### src/rtl/counter_mod_updn.sv
// ---------------------------------------------------------------------------
// counter_mod_updn
//
// Parametrised WIDTH-bit up/down counter with a programmable modulus.
// The count range is 0..modulus inclusive. Supports synchronous clear,
// parallel load (clamped to modulus), count enable, and a per-cycle choice
// between wrapping and saturating at the range boundaries.
//
// Parameters:
//   WIDTH      counter width in bits (>= 2)
//   RESET_VAL  value loaded into cnt by the asynchronous reset
//
// Ports:
//   clk       in   rising-edge clock
//   rst_n     in   asynchronous active-low reset
//   clr       in   synchronous clear to 0 (highest priority)
//   load      in   synchronous load of min(load_val, modulus)
//   load_val  in   [WIDTH] load value
//   en        in   count enable
//   up_dn     in   1 = count up, 0 = count down
//   modulus   in   [WIDTH] terminal value
//   sat_mode  in   1 = saturate at boundary, 0 = wrap
//   cnt       out  [WIDTH] registered count
//   tc        out  combinational terminal-count flag for the current direction
//   wrap      out  registered one-cycle pulse, high alongside the post-wrap cnt
//
// Optional build macro CNT_SNAPSHOT_EN adds:
//   snap      in   capture request
//   snap_val  out  [WIDTH] cnt value sampled on the last edge with snap=1
// ---------------------------------------------------------------------------
module counter_mod_updn #(
    parameter int               WIDTH     = 8,
    parameter logic [WIDTH-1:0] RESET_VAL = '0
) (
    input  logic             clk,
    input  logic             rst_n,
    input  logic             clr,
    input  logic             en,
    input  logic             up_dn,
    input  logic             load,
    input  logic [WIDTH-1:0] load_val,
    input  logic [WIDTH-1:0] modulus,
    input  logic             sat_mode,
`ifdef CNT_SNAPSHOT_EN
    input  logic             snap,
    output logic [WIDTH-1:0] snap_val,
`endif
    output logic [WIDTH-1:0] cnt,
    output logic             tc,
    output logic             wrap
);

    localparam logic [WIDTH-1:0] ONE  = WIDTH'(1);
    localparam logic [WIDTH-1:0] ZERO = '0;

    logic [WIDTH-1:0] cnt_nxt;
    logic             wrap_nxt;

    // Boundary comparisons, all unsigned at WIDTH bits. cnt can sit above
    // modulus when modulus is lowered mid-run, so "at or above" is used
    // for the top boundary rather than equality.
    logic             at_or_above_top;
    logic             above_top;
    logic             at_zero;
    logic [WIDTH-1:0] load_clamped;

    assign at_or_above_top = (cnt >= modulus);
    assign above_top       = (cnt >  modulus);
    assign at_zero         = (cnt == ZERO);
    assign load_clamped    = (load_val > modulus) ? modulus : load_val;

    assign tc = up_dn ? at_or_above_top : at_zero;

    // Next count for an enabled step upward. cnt+1 is only taken when
    // cnt < modulus, so it can never overflow WIDTH bits.
    logic [WIDTH-1:0] up_cnt;
    logic             up_wrap;

    always_comb begin
        up_cnt  = cnt;
        up_wrap = 1'b0;
        if (!at_or_above_top) begin
            up_cnt = cnt + ONE;
        end else if (sat_mode) begin
            up_cnt = modulus;
        end else begin
            up_cnt  = ZERO;
            up_wrap = 1'b1;
        end
    end

    // Next count for an enabled step downward. A count left above a newly
    // lowered modulus is pulled back to modulus without flagging a wrap.
    logic [WIDTH-1:0] dn_cnt;
    logic             dn_wrap;

    always_comb begin
        dn_cnt  = cnt;
        dn_wrap = 1'b0;
        if (above_top) begin
            dn_cnt = modulus;
        end else if (!at_zero) begin
            dn_cnt = cnt - ONE;
        end else if (sat_mode) begin
            dn_cnt = ZERO;
        end else begin
            dn_cnt  = modulus;
            dn_wrap = 1'b1;
        end
    end

    // Priority: clr > load > en > hold. wrap only ever comes from a step.
    always_comb begin
        cnt_nxt  = cnt;
        wrap_nxt = 1'b0;
        if (clr) begin
            cnt_nxt = ZERO;
        end else if (load) begin
            cnt_nxt = load_clamped;
        end else if (en) begin
            if (up_dn) begin
                cnt_nxt  = up_cnt;
                wrap_nxt = up_wrap;
            end else begin
                cnt_nxt  = dn_cnt;
                wrap_nxt = dn_wrap;
            end
        end
    end

    always_ff @(posedge clk or negedge rst_n) begin
        if (!rst_n) begin
            cnt  <= RESET_VAL;
            wrap <= 1'b0;
        end else begin
            cnt  <= cnt_nxt;
            wrap <= wrap_nxt;
        end
    end

`ifdef CNT_SNAPSHOT_EN
    // Captures the pre-update count of the same edge; clr/load do not touch it.
    always_ff @(posedge clk or negedge rst_n) begin
        if (!rst_n) begin
            snap_val <= ZERO;
        end else if (snap) begin
            snap_val <= cnt;
        end
    end
`endif

endmodule

### config.mk
export PLATFORM = asap7
export DESIGN_NAME = counter_mod_updn
export DESIGN_NICKNAME = d
export VERILOG_FILES = /design/src/rtl/counter_mod_updn.sv
export SDC_FILE = /design/constraint.sdc
export NUM_CORES = 1
export LEC_CHECK = 0
export ABC_CLOCK_PERIOD_IN_PS = 620
export BUFFER_PORTS_ARGS = -buffer_cell BUFx3_ASAP7_75t_R
export CORE_MARGIN = 1
export CORE_UTILIZATION = 30
export CORNER = WC
export CTS_CLUSTER_DIAMETER = 20
export DETAILED_ROUTE_END_ITERATION = 6
export GPL_TIMING_DRIVEN = 0
export SYNTH_ARGS = -nofsm -noshare
export SYNTH_HDL_FRONTEND = slang
export SYNTH_SLANG_ARGS = --single-unit
### constraint.sdc
# times in ps, capacitances in fF
create_clock -name clk -period 620 [get_ports clk]
set_input_delay 124 -clock clk [delete_from_list [all_inputs] [get_ports clk]]
set_output_delay 124 -clock clk [all_outputs]
set_load 3 [all_outputs]
=== Word-level counts from Yosys, hierarchy flattened ===
Index checks and enable logic that the tools add are counted.

* Add/sub/neg operators: 2
* $lt $le $gt $ge: 3
* Multiplexer cells: 19
* Reduce and logical (&&, ||, !) cells: 2

{| class="wikitable"
|+ Operator list
! operator !! number
|-
| 8-bit 2-to-1 mux || 10
|-
| 8-bit > comparator || 2
|-
| 1-bit 2-to-1 mux || 9
|-
| 8-bit by 1-bit adder with 8-bit output (second input constant) || 1
|-
| 8-bit greater-or-equal comparator || 1
|-
| 8-bit zero test || 1
|-
| 8-bit by 1-bit subtractor with 8-bit output (second input constant) || 1
|-
| 3-bit nonzero test || 1
|}

* Register bits: 9
* Input bits: 23
* Output and inout bits: 10
* Word-level logic and storage cells: 28

=== Logic depth before layout (Yosys ltp) ===
Gate-level depths: netlist (run 1).

* Word-level depth: 7
* Depth in mapped cells: 9
* Mapped depth without buffers: 7

=== Least setup slack after synthesis (run 1) ===
Ideal clock, no wire load.

* Path type: in2reg
* Start: input port modulus[2]
* End: register cnt[0]
* Data arrival time: 537.8 ps
* Data required time: 606.2 ps
* Setup slack: 68.4 ps
* Cell stages on the path: 9
* Buffers on the path: 2
* Cell sequence: BUFx2 -> XNOR2x2 -> OR5x1 -> AO21x2 -> AOI21x1 -> BUFx6f -> NOR3x1 -> OR3x1 -> AO222x2

* Cells in the longest elaborated chain, start to end: 6
* Elaborated cells on any way between the ends: 10
* Classes of those cells: order compare: 3; mux: 7

{| class="wikitable"
|+ Ends and longest elaborated chain
! element !! line !! source
|-
| from (decl) || 42 || <nowiki>input logic [WIDTH-1:0] modulus,</nowiki>
|-
| 8-bit > comparator or 8-bit greater-or-equal comparator (tied branches) || 68, 67 ||
|-
| 8-bit 2-to-1 mux, on equally long branches || 100, 82 ||
|-
| 8-bit 2-to-1 mux || 121 || <nowiki>if (up_dn) begin</nowiki>
|-
| 8-bit 2-to-1 mux || 120 || <nowiki>end else if (en) begin</nowiki>
|-
| 8-bit 2-to-1 mux * || 118 || <nowiki>end else if (load) begin</nowiki>
|-
| 8-bit 2-to-1 mux * || 116 || <nowiki>if (clr) begin</nowiki>
|-
| to (signal assigned) || 136 || <nowiki>cnt <= cnt_nxt;</nowiki>
|-
| to (decl) || 48 || <nowiki>output logic [WIDTH-1:0] cnt,</nowiki>
|}

Every way passes the cells marked *; elsewhere a longest branch is shown, timed or not. The select of a mux whose other input is x is not followed.
A chain may end at the register's enable or synchronous reset.

=== Worst setup path in the final report (run 1) ===
* Start: register cnt[2]
* End: output port tc

* Cells in the longest elaborated chain, start to end: 2
* Elaborated cells on any way between the ends: 3
* Classes of those cells: order compare: 1; mux: 1; reduce/logical: 1

{| class="wikitable"
|+ Ends and longest elaborated chain
! element !! line !! source
|-
| 8-bit greater-or-equal comparator or 8-bit zero test (tied branches) || 67, 69 ||
|-
| 1-bit 2-to-1 mux * || 72 || <nowiki>assign tc = up_dn ? at_or_above_top : at_zero;</nowiki>
|-
| to (decl) || 49 || <nowiki>output logic tc,</nowiki>
|}

Every way passes the cells marked *; elsewhere a longest branch is shown, timed or not.

==> results.json, run 1 <==
{
  "routed_wl_um": 611,
  "worstPathRequired_ps": 496,
  "grt_overflow": 0,
  "grtUsageTotal": 0.0611,
  "portBuffers": 29,
  "drive_above_1_share": 0.521,
  "clock-sinks": 9,
  "cts_max_level": 1,
  "swShare": 0.409,
  "peakVddDrop_mv": 0.488,
  "finalHoldViolations": 0,
  "clkLatencyLatePin_ps": 60,
  "cp-start-kind": "flip-flop",
  "holdCritPathClass": "input pin to asynchronous set/reset pin",
  "cts-root-buf": "BUFx2",
  "rows": 33,
  "hpwl_um": 475,
  "rsz0062_at_grt": "false",
  "yosysTopAreaCell": "DFFASRHQNx1",
  "crit_arrival_ps": 473,
  "crit_type": "flip-flop to output port",
  "numCtsBuffers": 3,
  "worst_pin_slew_ps": 105,
  "via_count": 2113,
  "dieArea_sq_um": 121,
  "yosysTopAreaCellShare": 0.140,
  "diodes": 0,
  "nNetsFinal": 283,
  "cts_tree": "done",
  "ant_nets": 0,
  "avgViaCountPerCell": 6.50,
  "dp_cells": 311,
  "status": "complete, no violations",
  "ys_seq_area_frac": 0.140,
  "fin_crit_sh": 0.964,
  "finalSetupViolations": 0,
  "clock_skew_ps": 3.23,
  "syn_to_final_growth_pct": 24.6,
  "synthArstFlopShare": 1.00,
  "slew_headroom": 0.670,
  "synthesis.area_sq_um": 24.3,
  "clkPwrFrac": 0.137,
  "drv_slew": 0,
  "gp_congestion": 0.563,
  "maxCapViolations": 0,
  "drt_iter0_drc": 36,
  "pwr-share-comb": 0.715,
  "p_int_uw": 46.1,
  "synth_warnings": 1,
  "ios": 33,
  "fin_tns_setup_ps": 0,
  "grt_first_pass_wirelength_um": 935,
  "synth_common_cells": "INVx1 (23), OA21x2 (20), AND2x2 (17)",
  "synth_area_per_cell_sq_um": 0.117,
  "synthFlopType": "DFFASRHQNx1",
  "dieHeight_um": 11,
  "syn_inst": 208,
  "worst_setup_path_end_kind": "output port",
  "first_pass_iters": 4,
  "core_sq_um": 79.9,
  "max_freq_mhz": 1670,
  "start_util": 0.304,
  "synthTopCellsByArea": "DFFASRHQNx1 (14%), XNOR2x2 (11%), OA21x2 (8.4%)",
  "cp_max_fo": 6,
  "ys_types": 40,
  "switching_power_uw": 32.2,
  "ys_seq_elements": 9,
  "drcViolationCount": 0,
  "fin_cells": 325,
  "grt_max_degree": 11,
  "grt_pass1_vias": 2014,
  "die_w_um": 11,
  "clk_pin_slew_worst_paths_ps": 33,
  "power_leakage_nw": 349,
  "p_seq_frac": 0.149,
  "timing.hold.ws_ps": 55.2,
  "fin_crit_ps": 597,
  "post-synth-top-count-cell": "INVx1",
  "power_density_nw_per_um2": 2600,
  "clockBufferDepth": 2,
  "wl_per_cell_um": 1.88
}
final cells by class:
cell class | instances | area [sq um]
buffer | 13 | 1.17
clock buffer | 4 | 0.292
fill | 435 | 49.6
inverter | 24 | 1.06
multi-input combinational | 160 | 18.5
sequential | 9 | 3.41
tap | 66 | 1.92
tie | 9 | 0.394
timing repair buffer | 40 | 3.48
cells in the final DEF, fill, tap and decap left out, drive strengths merged, types with 4 or more instances in the layout:
master and count:
OA21 20, NOR2 8, AO221 8, AOI21 4
AO21 13, TIEHI 9, DFFASRHQN 9, OR2 4
AND3 10, OR4 6, OA211 6, XNOR2 17
BUF 57, INV 24, NOR3 6, AND2 18
OR3 9
repair_timing:
action                                  CTS  global route
endpoints found under the setup margin    1             1
hold buffers                              0             0
gates resized for setup                   0             1
pin swaps                                 0             5
setup buffers                             2             9
power by group through the flow:
stage | clock network (mW) | registers [mW] | logic, mW
after floorplan | 0 | 0.0120 | 0.0433
after global placement | 0 | 0.0122 | 0.0536
after detailed placement | 0 | 0.0121 | 0.0538
after CTS | 0.0107 | 0.0117 | 0.0545
after global routing | 0.0112 | 0.0117 | 0.0587
final | 0.0107 | 0.0117 | 0.0562
final timing paths:
| kind | start | end | slack (ps) | cells after the start |
|---|---|---|---|---|
| min reg2reg | cnt[1]$_DFFE_PN0P_ | cnt[1]$_DFFE_PN0P_ | 161 | 3 |
| max reg2reg | cnt[6]$_DFFE_PN0P_ | cnt[0]$_DFFE_PN0P_ | 53 | 10 |
| min | rst_n | cnt[5]$_DFFE_PN0P_ | 55 | 1 |
| max | cnt[2]$_DFFE_PN0P_ | tc | 23 | 6 |
| max in group asynchronous | rst_n | cnt[4]$_DFFE_PN0P_ | 546 | 1 |
| min in group clk | sat_mode | wrap$_DFF_PN0_ | 127 | 4 |
stage by stage:
step | area [sq um] | worst slack (ps) | power, mW | utilization
CTS | 29.6 | 0.668 | 0.0769 | 0.370
floorplan | 24.7 | 68.4 | 0.0553 | -
global placement | 29.1 | 38.9 | 0.0658 | 0.365
global route | 30.3 | 9.08 | 0.0817 | 0.379
detailed placement | 29.1 | 36.2 | 0.0659 | 0.365
finish | 30.3 | 22.5 | 0.0787 | 0.379
logic make-up (layout without fill, tap and decap cells):
logic type               Yosys count  after routing  share of synthesized area
AND/OR/NAND/NOR                   71             71                      0.289
AO/OA/AOI/OAI                     67             67                      0.332
buffers and inverters             38             81                     0.0948
XOR/XNOR                          19             19                      0.126
flip-flops                         9              9                      0.140
adder cells (fa/ha/maj)            3              3                     0.0162
other                              1              9                    0.00180
flip-flops by register name, summed over array words and instances, names as in the netlist:
name,cells
cnt,8
wrap,1
layer usage:
| layer | wire (um) | track usage | vias up |
|---|---|---|---|
| M4 | 50 | 0.0172 | 33 |
| M1 | - | - | 845 |
| M2 | 235 | 0.133 | 1121 |
| M6 | 0 | 0 | 0 |
| M5 | 28 | 0.0220 | 0 |
| M3 | 297 | 0.124 | 114 |
| M7 | 0 | 0 | - |
worst max-delay path, cell delays in order, from the launching register on:
cell and delay [ps]:
DFFASRHQNx1 120, XNOR2x2 69, OR5x1 82, AOI21x1 31, OA21x2 38, AO21x1 36
BUFx6f 34
Power figures use the tool's default switching activity.
==> inputs of run 2 (changes only) <==
Settings changed: PLACE_DENSITY_LB_ADDON set to 0.2.
==> run 2 against run 1 <==
Effect of this change: combinational power grew 1%; first-iteration DRC count grew 22%; critical path depth grew 2; clock skew grew 0.59 ps; routed wire length grew 1.1%; die area is the same; register-to-register slack lost 8 ps; largest cell class unchanged.
==> results.json, run 2 (synthesis results as in run 1) <==
{
  "status": "complete, no violations",
  "clockBufferDepth": 2,
  "rows": 33,
  "cts_hold_buffers": 0,
  "drv_slew": 0,
  "grt_overflow": 0,
  "max_freq_mhz": 1650,
  "grt_max_degree": 11,
  "grt_pass1_vias": 1995,
  "worst_pin_slew_ps": 100,
  "fin_crit_ps": 607,
  "gp_congestion": 0.537,
  "start_util": 0.304,
  "clock-sinks": 9,
  "finalPower_uw": 78.5,
  "syn_to_final_growth_pct": 25.2,
  "avgViaCountPerCell": 6.65,
  "grt_first_pass_wirelength_um": 958,
  "largest_register": "cnt",
  "diodes": 0,
  "worstPathRequired_ps": 496,
  "cp-start-kind": "flip-flop",
  "crit_arrival_ps": 483,
  "hpwl_um": 489,
  "clock_skew_ps": 3.81,
  "clk_pin_slew_worst_paths_ps": 28,
  "layout_commonest_cell": "BUFx3",
  "cp_max_fo": 6,
  "die_w_um": 11,
  "ant_nets": 0,
  "path_depth": 8,
  "path_cells": "BUFx3 -> XNOR2x2 -> OR5x1 -> AOI21x1 -> OA21x2 -> AO21x1 -> BUFx2 -> BUFx3",
  "holdCritPathClass": "input pin to asynchronous set/reset pin",
  "r2r-start": "cnt[6]$_DFFE_PN0P_",
  "grtUsagem3": 0.124,
  "maxCapViolations": 0,
  "dieArea_sq_um": 121,
  "crit_end": "tc",
  "critPathLaunch": "cnt[6]$_DFFE_PN0P_",
  "cts-root-buf": "BUFx2",
  "via_count": 2180,
  "core_sq_um": 79.9,
  "power_leakage_nw": 351,
  "rsz0062_at_grt": "false",
  "final_cell_mix": "BUFx3 (36), INVx1 (23), BUFx2 (21)",
  "cp_slowest_stage_delay_ps": 89,
  "grtUsageTotal": 0.0620,
  "r2r_cells": 10,
  "reg2reg_to": "cnt[0]$_DFFE_PN0P_",
  "drcViolationCount": 0,
  "numCtsBuffers": 3,
  "top_usage_layer": "M2",
  "portBuffers": 29,
  "nNetsFinal": 286,
  "fin_crit_sh": 0.978,
  "drive_above_1_share": 0.527,
  "crit_top_cell": "BUFx3",
  "utilization": 0.381,
  "power_density_nw_per_um2": 2580,
  "clkLatencyLatePin_ps": 58,
  "routed_wl_um": 618,
  "worst_setup_path_end_kind": "output port",
  "crit_path_top_delay_cell": "OR5x1",
  "slew_headroom": 0.686,
  "fin_tns_setup_ps": 0,
  "cts_max_level": 1,
  "cts_tree": "done",
  "reg.largest.list": "cnt (8), wrap (1)",
  "drt_iter0_drc": 44,
  "finalSetupViolations": 0,
  "cp_top_family": "buffers and inverters",
  "finalHoldViolations": 0,
  "largest_register_ffs": 8,
  "dieHeight_um": 11,
  "crit_type": "flip-flop to output port",
  "first_pass_iters": 4,
  "m4_usage": 0.0119,
  "ios": 33,
  "wl_per_cell_um": 1.88,
  "reg2reg_slack_ps": 44,
  "peakVddDrop_mv": 0.447,
  "worst-path-buf-inv": 3,
  "m2_usage": 0.144
}
[run 2: cell count changes in the layout (fill, tap and decap cells not counted)]
cell    previous run  this run
BUFx2             19        21
BUFx6f             4         2
BUFx4f             0         1
BUFx3             34        36
[run 2: report_power, final]
| part | total (mW) | leakage [nW] | internal, mW | switching (mW) |
|---|---|---|---|---|
| combinational | 0.0568 | 329 | 0.0304 | 0.0261 |
| clock | 0.00986 | 3.77 | 0.00507 | 0.00479 |
| sequential | 0.0118 | 18.2 | 0.0108 | 0.00101 |
| total | 0.0785 | 351 | 0.0462 | 0.0319 |
[run 2: cell type report]
class | instances | area, sq um
tie | 9 | 0.394
sequential | 9 | 3.41
timing repair buffer | 42 | 3.51
clock buffer | 4 | 0.292
tap | 66 | 1.92
fill | 439 | 49.4
inverter | 24 | 1.06
multi-input combinational | 160 | 18.5
buffer | 14 | 1.28
[run 2: per-layer routing]
layer  wire, um  part of all wire
M3          303              0.49
M5           22             0.036
M2          251              0.41
M4           40             0.065
M7            0                 0
M6            0                 0
[run 2: timing repair]
item,CTS,global route
setup buffers,2,11
pin swaps,0,5
setup endpoints to repair,1,1
resized for setup,0,3
[run 2: worst reg2reg max path, stage delays in order (launching register included)]
cell and delay, ps:
DFFASRHQNx1 83, BUFx3 38, XNOR2x2 59, OR5x1 89, BUFx2 41, NOR2x1 33
AOI21x1 37, BUFx6f 44, OA21x2 39, OR3x1 44, AO222x2 60
[run 2: worst min-delay path by stage]
| stage | start | end | slack, ps | cells past startpoint |
|---|---|---|---|---|
| after global placement | rst_n | cnt[7]$_DFFE_PN0P_ | 122 | 1 |
| after CTS | rst_n | cnt[7]$_DFFE_PN0P_ | 57 | 1 |
| final | rst_n | cnt[7]$_DFFE_PN0P_ | 57 | 1 |
| after detailed placement | rst_n | cnt[7]$_DFFE_PN0P_ | 122 | 1 |
| after floorplan | rst_n | cnt[0]$_DFFE_PN0P_ | 96 | 0 |
| after global routing | rst_n | cnt[7]$_DFFE_PN0P_ | 55 | 1 |
[run 2: metrics by stage]
step                      setup WS (ps)  area (sq um)  hold slack, ps  cells
after floorplan                    68.4          24.7            95.8    216
after global placement             32.1          29.1             122    311
after detailed placement           31.0          29.1             122    311
after CTS                          1.22          29.6            56.9    317
after global routing              0.795          30.4            55.0    328
final                              13.4          30.4            57.0    328
